$ cat src/rtl/morse_key_decoder.sv
// Morse key receiver: synchronises and debounces a raw key, times presses as dot/dash,
// and emits the assembled (length, pattern) character after an inter-character gap.
module morse_key_decoder #(
  parameter int unsigned DEBOUNCE_TICKS = 10,
  parameter int unsigned DASH_TICKS     = 150,
  parameter int unsigned GAP_TICKS      = 300,
  parameter int unsigned CNT_W          = 10
) (
  input  logic       clk,
  input  logic       rst_n,
  input  logic       tick,
  input  logic       key_in,
  output logic [2:0] morse_len,
  output logic [4:0] morse_pattern,
  output logic       char_valid,
  output logic       char_err,
  output logic       busy,
  output logic       key_db
);

  localparam logic [CNT_W-1:0] DbLast  = CNT_W'(DEBOUNCE_TICKS - 1);
  localparam logic [CNT_W-1:0] DashThr = CNT_W'(DASH_TICKS);
  localparam logic [CNT_W-1:0] GapThr  = CNT_W'(GAP_TICKS);
  localparam logic [2:0]       MaxElem = 3'd5;

  typedef enum logic [1:0] {StIdle, StPress, StGap, StEmit} state_e;

  state_e           state_q, state_d;
  logic             sync1_q, sync2_q;
  logic             key_db_q, key_db_d;
  logic             db_prev_q;
  logic [CNT_W-1:0] db_cnt_q, db_cnt_d;
  logic [CNT_W-1:0] dur_cnt_q, dur_cnt_d;
  logic [CNT_W-1:0] dur_inc;
  logic [2:0]       count_q, count_d;
  logic [4:0]       shift_q, shift_d;
  logic             ovf_q, ovf_d;
  logic [2:0]       len_q, len_d;
  logic [4:0]       pattern_q, pattern_d;
  logic             err_q, err_d;
  logic             valid_q, valid_d;
  logic             busy_q, busy_d;
  logic             rise, fall;

  assign rise    = key_db_q & ~db_prev_q;
  assign fall    = ~key_db_q & db_prev_q;
  assign dur_inc = (dur_cnt_q == '1) ? dur_cnt_q : dur_cnt_q + 1'b1;

  // Debounce: count ticks while the synchronised level disagrees with key_db.
  always_comb begin
    db_cnt_d = db_cnt_q;
    key_db_d = key_db_q;
    if (sync2_q == key_db_q) begin
      db_cnt_d = '0;
    end else if (tick) begin
      if (db_cnt_q == DbLast) begin
        key_db_d = ~key_db_q;
        db_cnt_d = '0;
      end else begin
        db_cnt_d = db_cnt_q + 1'b1;
      end
    end
  end

  always_comb begin
    state_d   = state_q;
    dur_cnt_d = dur_cnt_q;
    count_d   = count_q;
    shift_d   = shift_q;
    ovf_d     = ovf_q;
    case (state_q)
      StIdle: begin
        dur_cnt_d = '0;
        count_d   = '0;
        shift_d   = '0;
        ovf_d     = 1'b0;
        if (rise) state_d = StPress;
      end
      StPress: begin
        if (fall) begin
          if (count_q < MaxElem) begin
            shift_d = {shift_q[3:0], (dur_cnt_q >= DashThr)};
            count_d = count_q + 3'd1;
          end else begin
            ovf_d = 1'b1;
          end
          dur_cnt_d = '0;
          state_d   = StGap;
        end else if (tick) begin
          dur_cnt_d = dur_inc;
        end
      end
      StGap: begin
        // A new press on the threshold cycle still belongs to this character.
        if (rise) begin
          dur_cnt_d = '0;
          state_d   = StPress;
        end else if (dur_cnt_q == GapThr) begin
          state_d = StEmit;
        end else if (tick) begin
          dur_cnt_d = dur_inc;
        end
      end
      StEmit: begin
        ovf_d   = 1'b0;
        state_d = StIdle;
      end
      default: state_d = StIdle;
    endcase
  end

  // Outputs are registered against the next state so they line up with EMIT.
  always_comb begin
    len_d     = len_q;
    pattern_d = pattern_q;
    err_d     = err_q;
    valid_d   = (state_d == StEmit);
    busy_d    = (state_d == StPress) || (state_d == StGap);
    if (state_d == StEmit) begin
      len_d     = ovf_q ? 3'd0 : count_q;
      pattern_d = ovf_q ? 5'd0 : shift_q;
      err_d     = ovf_q;
    end
  end

  always_ff @(posedge clk or negedge rst_n) begin
    if (!rst_n) begin
      state_q   <= StIdle;
      sync1_q   <= 1'b0;
      sync2_q   <= 1'b0;
      key_db_q  <= 1'b0;
      db_prev_q <= 1'b0;
      db_cnt_q  <= '0;
      dur_cnt_q <= '0;
      count_q   <= '0;
      shift_q   <= '0;
      ovf_q     <= 1'b0;
      len_q     <= '0;
      pattern_q <= '0;
      err_q     <= 1'b0;
      valid_q   <= 1'b0;
      busy_q    <= 1'b0;
    end else begin
      state_q   <= state_d;
      sync1_q   <= key_in;
      sync2_q   <= sync1_q;
      key_db_q  <= key_db_d;
      db_prev_q <= key_db_q;
      db_cnt_q  <= db_cnt_d;
      dur_cnt_q <= dur_cnt_d;
      count_q   <= count_d;
      shift_q   <= shift_d;
      ovf_q     <= ovf_d;
      len_q     <= len_d;
      pattern_q <= pattern_d;
      err_q     <= err_d;
      valid_q   <= valid_d;
      busy_q    <= busy_d;
    end
  end

  assign morse_len     = len_q;
  assign morse_pattern = pattern_q;
  assign char_err      = err_q;
  assign char_valid    = valid_q;
  assign busy          = busy_q;
  assign key_db        = key_db_q;

endmodule

$ cat config.mk
export PLATFORM = asap7
export DESIGN_NAME = morse_key_decoder
export DESIGN_NICKNAME = d
export VERILOG_FILES = /design/src/rtl/morse_key_decoder.sv
export SDC_FILE = /design/constraint.sdc
export NUM_CORES = 1
export LEC_CHECK = 0
export CORE_MARGIN = 1
export CORE_UTILIZATION = 27
export CORNER = WC
export CTS_CLUSTER_DIAMETER = 30
export DETAILED_ROUTE_END_ITERATION = 16
export DONT_BUFFER_PORTS = 1
export GPL_ROUTABILITY_DRIVEN = 0
export HOLD_SLACK_MARGIN = 10.0
export SKIP_CTS_REPAIR_TIMING = 1
export SLEW_MARGIN = 30
export SYNTH_ARGS = -nofsm -noshare
export SYNTH_HDL_FRONTEND = slang
export SYNTH_SLANG_ARGS = --single-unit
$ cat constraint.sdc
# times in ps, capacitances in fF
create_clock -name clk -period 400 [get_ports clk]
set_input_delay 80 -clock clk [delete_from_list [all_inputs] [get_ports clk]]
set_output_delay 80 -clock clk [all_outputs]
set_load 0.5 [all_outputs]
==> results.ini, run 1 <==
[grt]
use_m2_pct = 8.93
grt_max_degree = 47
track_usage_pct = 3.92
globalRoutem3Util_pct = 7.84
busiest_layer = M2
grt_use_m4_pct = 1.59
overflow = 0
global_route_wire_length_before_repair_um = 951
grt_pass1_vias = 2159

[synth]
synth_warnings = 1
synth-seq-cells = 46
synth.yosys.seq_area_share_pct = 48.9
synthCells = 232
synth_area_per_cell_um2 = 0.154
yosysUniqueCellTypes = 36
synth_area_um2 = 35.7

[setup_path]
critical-path-slowest-cell = DFFASRHQNx1
crit_type = register to register
worst-endpoint-required_ps = 459
timing.critical_path.cells = OR4x1 > OR4x1 > OR4x1 > XOR2x2 > AND2x2
worst_path_max_fanout = 4
highest_cell_delay_on_the_worst_timing_path_ps = 105
cp.arrival_ps = 467
end_kind = register
cp_common_cell = OR4x1
timing.critical_path.from_type = register

[floorplanning]
starting_utilization_of_the_core_area_pct = 27.5
area_of_the_die_um2 = 182
die_x_um = 13.5
placementRows = 42
die_h_um = 13.5
floorplan.io_pins = 16
design.core.area_um2 = 130

[sta]
setup_repair_after_global_routing_missed_its_margin = yes
maxSlewHeadroom_pct = 65.7
clock.fmax_mhz = 2450
report.final.setup_viol = 1
final-max-slew-violation-count = 0
finalHoldViolations = 0
worst_slew_pin_slew_ps = 110
clock_skew_ps = 5.12
postLayoutSetupSlackWorst_ps = -8.47
min_period_ps = 408
min_period_over_period_pct = 102

[finish]
post_route_cells_drive_above_1_share_pct = 33.2
antenna-diode-count = 0
commonest_cells_after_routing_fill_and_taps_aside = DFFASRHQNx1, TIEHIx1, BUFx2
final_cell_count_no_fill = 397
share_of_the_core_filled_with_cells_in_the_final_layout_pct = 32.9
area.growth.synth_to_final_pct = 19.6
finalNetCount = 316
filler_cell_count = 611

[outcome]
status = finished, violations left
failed_checks = negative setup slack

[place]
post-dp-hpwl_um = 418
place.detailed.instances = 376
port_buffers = 0

[job]
max_cap_violations = 0

[route]
drtAntennaViolNets = 0
post-route-drc-count = 0
wl_per_cell_um = 1.44
avgViaCountPerCell = 5.80
firstDrtPassIters = 3
drt_initial_violations = 72
vias = 2302
wl_um = 572

[cts]
clkTransAtPathRegs_ps = 38
clock_latency_ps = 81
cts.htree.levels = 2
tritoncts = done
clk_root_buffer_cell = BUFx4
tritoncts_num_sinks = 46
cts-buffers-inserted = 5
clock_path_buffers = 2

[hold_path]
hold_path_class = primary input to register

[power_and_ir_drop]
cellLeakagePower_uw = 0.456
total_power_uw = 205
vdd_ir_drop_max_mv = 1.76
pwr_density_cell_mw_per_mm2 = 4790

metal layers:
layer	part of all wire, %	wire [µm]
M2	42	242
M3	50	286
M4	6.1	35
M5	1.2	7
M6	0	0
M7	0	0
report_power, final:
group	total (µW)	internal, µW	switching, µW
logic	62.5	31.6	30.5
clock network	54.9	22.3	32.6
registers	87.1	81.4	5.58
total	205	135	68.7
worst max-delay path, delay by kind of cell, from the launching register on:
family           cells  cell delay [ps]
XOR/XNOR             1               53
AND/OR/NAND/NOR      4              228
flip-flops           1              105
area by class of cell:
class	instances	area [µm²]	area share (%)
Tap cell	84	2.45	5.74
Multi-Input combinational cell	136	15.0	35.1
Clock buffer	7	0.656	1.54
Timing Repair Buffer	45	3.59	8.40
Inverter	32	1.52	3.55
Clock inverter	1	0.0729	0.171
Tie cell	46	2.01	4.71
Sequential cell	46	17.4	40.8
sequential cells by signal, summed over array words and instances, names as in the netlist, 2 cells and up:
name,count
count_q,3
dur_cnt_q,10
db_cnt_q,10
state_q,2
morse_pattern,5
shift_q,5
morse_len,3
synth_stat cells:
cell type	instances	area, µm²
AND3x1	10	0.875
INVx4	2	0.175
NAND3x1	1	0.160
OR5x1	4	0.467
OA21x2	15	1.53
AO21x1	6	0.525
INVx3	1	0.0729
BUFx6f	7	1.02
BUFx4f	1	0.117
AO22x1	1	0.131
NOR2x1	4	0.350
BUFx3	1	0.0875
NAND2x1	8	0.700
XOR2x2	2	0.321
AOI22x1	1	0.146
INVx1	29	1.27
AND2x2	7	0.612
BUFx2	8	0.583
XNOR2x2	3	0.481
AND4x1	1	0.102
OA211x2	10	1.17
AO221x1	1	0.146
OR3x1	6	0.525
OAI21x1	14	1.63
DFFASRHQNx1	46	17.4
OR2x2	6	0.525
AND5x1	2	0.233
TIEHIx1	1	0.0437
OR4x2	1	0.117
NAND2x2	2	0.292
NOR3x1	2	0.321
OAI22x1	5	0.729
AOI21x1	13	1.52
AOI221x1	1	0.204
OR5x2	2	0.262
OR4x1	8	0.816
worst paths after layout:
kind	depth (start not counted)	end	slack (ps)	start
max in group asynchronous	2	dur_cnt_q[5]$_DFFE_PN0P_	334	rst_n
hold reg to reg	1	sync2_q$_DFF_PN0_	63	sync1_q$_DFF_PN0_
setup / recovery	5	db_cnt_q[9]$_DFFE_PN0P_	-8	db_cnt_q[3]$_DFFE_PN0P_
hold / removal	2	db_cnt_q[1]$_DFFE_PN0P_	14	tick
setup reg to reg	5	db_cnt_q[9]$_DFFE_PN0P_	-8	db_cnt_q[3]$_DFFE_PN0P_
min in group asynchronous	2	morse_pattern[0]$_DFFE_PN0P_	20	rst_n
cell families (layout without fill, tap and decap cells):
kind of cell	Yosys count	after routing	synth area share, %
simple gates	64	64	17.8
buf+inv	49	85	9.31
compound gates	67	67	21.7
xor+xnor	5	5	2.25
other cells	1	46	0.123
flops	46	46	48.9
stage by stage:
step / TNS (ps) / setup WS (ps) / cell area [µm²] / hold WS (ps)
global route: -20.2 / -18.4 / 42.7 / 10.1
global placement: -8.03 / -8.00 / 40.8 / 53.4
CTS: -27.4 / -13.3 / 41.6 / -42.3
finish: -8.47 / -8.47 / 42.7 / 13.9
detailed placement: -16.3 / -10.4 / 40.8 / 53.2
floorplan: -175 / -32.9 / 37.8 / 51.8
No activity file was read; power rests on OpenSTA's default activity.
==> run 2, diff against run 1 <==
==> constraint.sdc (replaced) <==
# times in ps, capacitances in fF
create_clock -name clk -period 400 [get_ports clk]
set_input_delay 20 -clock clk [delete_from_list [all_inputs] [get_ports clk]]
set_output_delay 20 -clock clk [all_outputs]
set_load 0.5 [all_outputs]
==> run 2 against run 1 <==
  * The flow still finishes with violations (negative setup slack)
  * Via count is 0.91% higher
  * Clock skew is 0.13 ps higher
  * Setup slack better by 0.22 ps
  * Combinational power is 2% higher
  * Sequential cell count stayed put
  * Total power is 0.50% higher
  * Routed wire length is 1.2% lower
  * Die area stayed put
  * Critical endpoint unchanged
  * Largest cell class unchanged
  * Highest routed layer unchanged
==> results.ini, run 2 (same netlist as run 1, synthesis figures left out) <==
[outcome]
status = finished, violations left  ; unchanged
failed_checks = negative setup slack  ; unchanged

[cts]
clkTransAtPathRegs_ps = 38  ; about the same
cts.htree.levels = 2  ; unchanged
clock_path_buffers = 2  ; unchanged
clock_latency_ps = 81  ; about the same
tritoncts_num_sinks = 46  ; unchanged
clk_root_buffer_cell = BUFx4  ; unchanged
cts-buffers-inserted = 5  ; unchanged
tritoncts = done  ; unchanged

[setup_path]
end_kind = register  ; unchanged
worst-endpoint-required_ps = 459  ; about the same
timing.critical_path.from_type = register  ; unchanged
worstRegToRegCells = 5  ; unchanged
crit_type = register to register  ; unchanged
cp.arrival_ps = 467  ; about the same
worst_path_max_fanout = 4  ; unchanged

[power_and_ir_drop]
cellLeakagePower_uw = 0.466  ; was 0.456 µW
pwr_density_cell_mw_per_mm2 = 4750  ; was 4790 mW/mm²
total_power_uw = 206  ; was 205 µW
vdd_ir_drop_max_mv = 1.76  ; about the same

[floorplanning]
placementRows = 42  ; unchanged
floorplan.io_pins = 16  ; unchanged
design.core.area_um2 = 130  ; unchanged
area_of_the_die_um2 = 182  ; unchanged
die_h_um = 13.5  ; unchanged
starting_utilization_of_the_core_area_pct = 27.5  ; unchanged
die_x_um = 13.5  ; unchanged

[finish]
reg_top3 = db_cnt_q (10), dur_cnt_q (10)  ; unchanged
area.growth.synth_to_final_pct = 21.4  ; was 19.6%
post_route_cells_drive_above_1_share_pct = 34.7  ; was 33.2%
finalNetCount = 323  ; was 316
commonest_cells_after_routing_fill_and_taps_aside = DFFASRHQNx1, TIEHIx1, BUFx2  ; unchanged
antenna-diode-count = 0  ; unchanged
final_cell_count_no_fill = 404  ; was 397

[grt]
track_usage_pct = 3.92  ; unchanged
grt_pass1_vias = 2159  ; unchanged
global_route_wire_length_before_repair_um = 951  ; unchanged
overflow = 0  ; unchanged
grt_max_degree = 47  ; unchanged

[sta]
finalHoldViolations = 0  ; unchanged
final-max-slew-violation-count = 0  ; unchanged
setup_repair_after_global_routing_missed_its_margin = yes  ; unchanged
report.final.setup_viol = 1  ; unchanged
maxSlewHeadroom_pct = 66.4  ; was 65.7%
hold-worst-slack_ps = 13.6  ; was 13.9 ps
clock.fmax_mhz = 2450  ; about the same
clock_skew_ps = 5.25  ; was 5.12 ps
worst_slew_pin_slew_ps = 107  ; was 110 ps
min_period_over_period_pct = 102  ; about the same
min_period_ps = 408  ; about the same
postLayoutSetupSlackWorst_ps = -8.25  ; was -8.47 ps

[route]
wl_m4_um = 40  ; was 35 µm
post-route-drc-count = 0  ; unchanged
drtAntennaViolNets = 0  ; unchanged
wl_um = 565  ; was 572 µm
vias = 2323  ; was 2,302
drt_initial_violations = 80  ; was 72
firstDrtPassIters = 4  ; was 3
routed_m3_length_um = 280  ; was 286 µm
avgViaCountPerCell = 5.75  ; was 5.80
wl_per_cell_um = 1.40  ; was 1.44 µm
m2Wirelength_um = 237  ; was 242 µm

[place]
port_buffers = 0  ; unchanged
post-dp-hpwl_um = 418  ; unchanged
place.detailed.instances = 376  ; unchanged
place_ws_ps = -10.4  ; unchanged

[job]
max_cap_violations = 0  ; unchanged

[hold_path]
min_path_cells = 4  ; was 2
hold_path_class = primary input to register  ; unchanged

[run 2: worst paths after layout]
path	start	end	slack (ps)
max in group asynchronous	rst_n	dur_cnt_q[0]$_DFFE_PN0P_	339
min	key_in	sync1_q$_DFF_PN0_	14
min reg2reg	sync1_q$_DFF_PN0_	sync2_q$_DFF_PN0_	62
max reg2reg	db_cnt_q[3]$_DFFE_PN0P_	db_cnt_q[9]$_DFFE_PN0P_	-8
min in group asynchronous	rst_n	morse_pattern[2]$_DFFE_PN0P_	14
max	db_cnt_q[3]$_DFFE_PN0P_	db_cnt_q[9]$_DFFE_PN0P_	-8
[run 2: where the power goes]
part           switching [µW]  internal (µW)
combinational            30.9           32.6
sequential               5.56           81.4
clock                    32.3           22.3
[run 2: worst max-delay path: stages, from the launching register on]
cell	delay, ps
DFFASRHQNx1	105
OR4x1	62
OR4x1	73
OR4x1	64
XOR2x2	53
AND2x2	28
[run 2: per-layer routing]
layer  global-route usage [%]  share of wire (%)
M2                       8.93                 42
M3                       7.84                 50
M4                       1.59                7.1
M5                      0.762                1.4
M6                          0                  0
M7                          0                  0
[run 2: per-stage QoR]
step           TNS [ps]  instance area, µm²  util (%)
6_report          -8.25                43.3      33.4
5_1_grt           -20.2                43.3      33.4
3_5_place_dp      -16.3                40.8      31.4
3_3_place_gp      -8.03                40.8      31.4
2_1_floorplan      -175                37.8         -
4_1_cts           -27.4                41.6      32.0
[run 2: cell type report]
type	count	area [µm²]
clock buffer	7	0.656
clock inverter	1	0.0729
tie	46	2.01
sequential	46	17.4
tap	84	2.45
fill	615	86.5
inverter	32	1.52
multi-input combinational	136	15.0
timing repair buffer	52	4.20
==> run 3, diff against run 2 <==
==> constraint.sdc (replaced) <==
# times in ps, capacitances in fF
create_clock -name clk -period 530 [get_ports clk]
set_input_delay 26.5 -clock clk [delete_from_list [all_inputs] [get_ports clk]]
set_output_delay 26.5 -clock clk [all_outputs]
set_load 0.5 [all_outputs]
==> run 3 against run 2 <==
  * The run now ends clean
  * Final cell count shrank 9.9%
  * Routed wire length shrank 5.8%
  * Clock power fell by 24%
  * Critical path depth stayed put
  * Global-route usage is 0.14 points lower
  * First-iteration DRC count shrank 29%
  * Combinational power down 46%
  * Critical endpoint is now dur_cnt_q[7]$_DFFE_PN0P_
  * Setup slack improved by 84 ps
==> results.ini, run 3 (same netlist as run 1, synthesis figures left out) <==
[finish]
commonest_cells_after_routing_fill_and_taps_aside = DFFASRHQNx1, TIEHIx1, INVx1  ; was DFFASRHQNx1, TIEHIx1, BUFx2
finalNetCount = 283  ; was 323
antenna-diode-count = 0  ; unchanged
area.growth.synth_to_final_pct = 12.4  ; was 21.4%
ff_latch_area_um2 = 17.4  ; unchanged
share_of_the_core_filled_with_cells_in_the_final_layout_pct = 30.9  ; was 33.4%
reg_top3 = db_cnt_q (10), dur_cnt_q (10)  ; unchanged
multi_input_area_um2 = 14.9  ; was 15.0 µm²
post_route_cells_drive_above_1_share_pct = 25.4  ; was 34.7%
fin_area_um2 = 40.1  ; was 43.3 µm²
filler_cell_count = 583  ; was 615

[floorplanning]
area_of_the_die_um2 = 182  ; unchanged
placementRows = 42  ; unchanged
die_x_um = 13.5  ; unchanged
starting_utilization_of_the_core_area_pct = 27.5  ; unchanged
floorplan.io_pins = 16  ; unchanged
design.core.area_um2 = 130  ; unchanged
die_h_um = 13.5  ; unchanged

[outcome]
status = finished, final reports clean  ; was finished, violations left

[grt]
grt_max_degree = 47  ; unchanged
overflow = 0  ; unchanged
track_usage_pct = 3.78  ; was 3.92%
global_route_wire_length_before_repair_um = 898  ; was 951 µm
grt_pass1_vias = 1973  ; was 2,159

[setup_path]
buf_inv_on_cp = 0  ; unchanged
cp.arrival_ps = 531  ; was 467 ps
cp_common_cell = OA211x2  ; was OR4x1
worst_path_max_fanout = 17  ; was 4
timing.critical_path.from_type = register  ; unchanged
highest_cell_delay_on_the_worst_timing_path_ps = 151  ; was 105 ps
critical_path.top_delay_family = compound AO/OA/AOI/OAI gates  ; was simple AND/OR/NAND/NOR gates
critical-path-slowest-cell = DFFASRHQNx1  ; unchanged
timing.critical_path.cells = NAND2x2 > OA21x2 > OA211x2 > OR5x1 > OA211x2  ; was OR4x1 > OR4x1 > OR4x1 > XOR2x2 > AND2x2
worst-endpoint-required_ps = 607  ; was 459 ps
crit_type = register to register  ; unchanged
end_kind = register  ; unchanged

[route]
firstDrtPassIters = 3  ; was 4
avgViaCountPerCell = 5.91  ; was 5.75
routed_m3_length_um = 260  ; was 280 µm
m2Wirelength_um = 221  ; was 237 µm
wl_um = 532  ; was 565 µm
wl_m4_um = 39  ; was 40 µm
wl_per_cell_um = 1.46  ; was 1.40 µm
post-route-drc-count = 0  ; unchanged
vias = 2153  ; was 2,323
drt_initial_violations = 57  ; was 80
drtAntennaViolNets = 0  ; unchanged
top_routing_layer_in_use = M5  ; unchanged

[cts]
clock_path_buffers = 2  ; unchanged
clk_root_buffer_cell = BUFx4  ; unchanged
cts-buffers-inserted = 5  ; unchanged
tritoncts = done  ; unchanged
cts.htree.levels = 2  ; unchanged
tritoncts_num_sinks = 46  ; unchanged
clock_latency_ps = 82  ; was 81 ps
clkTransAtPathRegs_ps = 37  ; was 38 ps

[sta]
worst_slew_pin_slew_ps = 148  ; was 107 ps
final-max-slew-violation-count = 0  ; unchanged
min_period_ps = 454  ; was 408 ps
report.final.setup_viol = 0  ; was 1
clock.fmax_mhz = 2200  ; was 2450 MHz
setup-tns-final_ps = 0  ; was -8.25 ps
min_period_over_period_pct = 85.7  ; was 102%
finalHoldViolations = 0  ; unchanged
setup_repair_after_global_routing_missed_its_margin = no  ; was yes
maxSlewHeadroom_pct = 53.8  ; was 66.4%
clock_skew_ps = 5.49  ; was 5.25 ps

[place]
place_area_um2 = 38.4  ; was 40.8 µm²
port_buffers = 0  ; unchanged
post-dp-hpwl_um = 382  ; was 418 µm

[power_and_ir_drop]
cellLeakagePower_uw = 0.390  ; was 0.466 µW
vdd_ir_drop_max_mv = 1.10  ; was 1.76 mV
pwr_density_cell_mw_per_mm2 = 3650  ; was 4750 mW/mm²

[job]
max_cap_violations = 0  ; unchanged

[hold_path]
hold_path_class = primary input to register  ; unchanged

==> run 3: changes by cell type in the layout (fill, tap and decap cells not counted), sizes merged <==
cell	change
BUF	-40
==> run 3: through the flow <==
stage	setup slack, ps	power [µW]	std cells	hold WS, ps
2_1_floorplan	94.2	109	277	-1.75
5_1_grt	63.9	153	364	16.4
6_report	75.5	147	364	18.8
3_3_place_gp	86.3	103	346	-0.0856
3_5_place_dp	80.6	104	346	-0.179
4_1_cts	75.4	145	354	-96.1
==> run 3: worst register-to-register path, stage by stage, from the launching register on <==
cell and delay (ps):
DFFASRHQNx1 151, NAND2x2 30, OA21x2 41, OA211x2 94, OR5x1 79, OA211x2 55
==> run 3: layout make-up <==
| cell class | count | share of cell area, % |
|---|---|---|
| sequential | 46 | 43.5 |
| multi-input combinational | 136 | 37.1 |
| tap | 84 | 6.11 |
| tie | 46 | 5.02 |
| inverter | 32 | 3.78 |
| timing repair buffer | 12 | 2.69 |
| clock buffer | 7 | 1.64 |
| clock inverter | 1 | 0.182 |
==> run 3: metal layers <==
| layer | vias up | global-route usage (%) |
|---|---|---|
| M4 | 10 | 1.46 |
| M6 | 0 | 0 |
| M2 | 1226 | 8.57 |
| M1 | 844 | - |
| M3 | 73 | 7.49 |
| M7 | - | 0 |
| M5 | 0 | 0.946 |
==> run 3: final timing paths <==
check                                      from  slack, ps                           end  depth (start not counted)
max                        state_q[0]$_DFF_PN0_         76      dur_cnt_q[7]$_DFFE_PN0P_                          5
min                                      key_in         19             sync1_q$_DFF_PN0_                          4
max reg2reg                state_q[0]$_DFF_PN0_         76      dur_cnt_q[7]$_DFFE_PN0P_                          5
min reg2reg                   sync1_q$_DFF_PN0_         67             sync2_q$_DFF_PN0_                          1
max in group asynchronous                 rst_n        467             sync2_q$_DFF_PN0_                          4
min in group asynchronous                 rst_n         20  morse_pattern[1]$_DFFE_PN0P_                          4
==> run 3: power breakdown <==
| group | switching, µW | internal [µW] |
|---|---|---|
| sequential | 9.14 | 61.5 |
| combinational | 16.0 | 18.0 |
| clock | 24.7 | 16.9 |
| total | 49.8 | 96.3 |
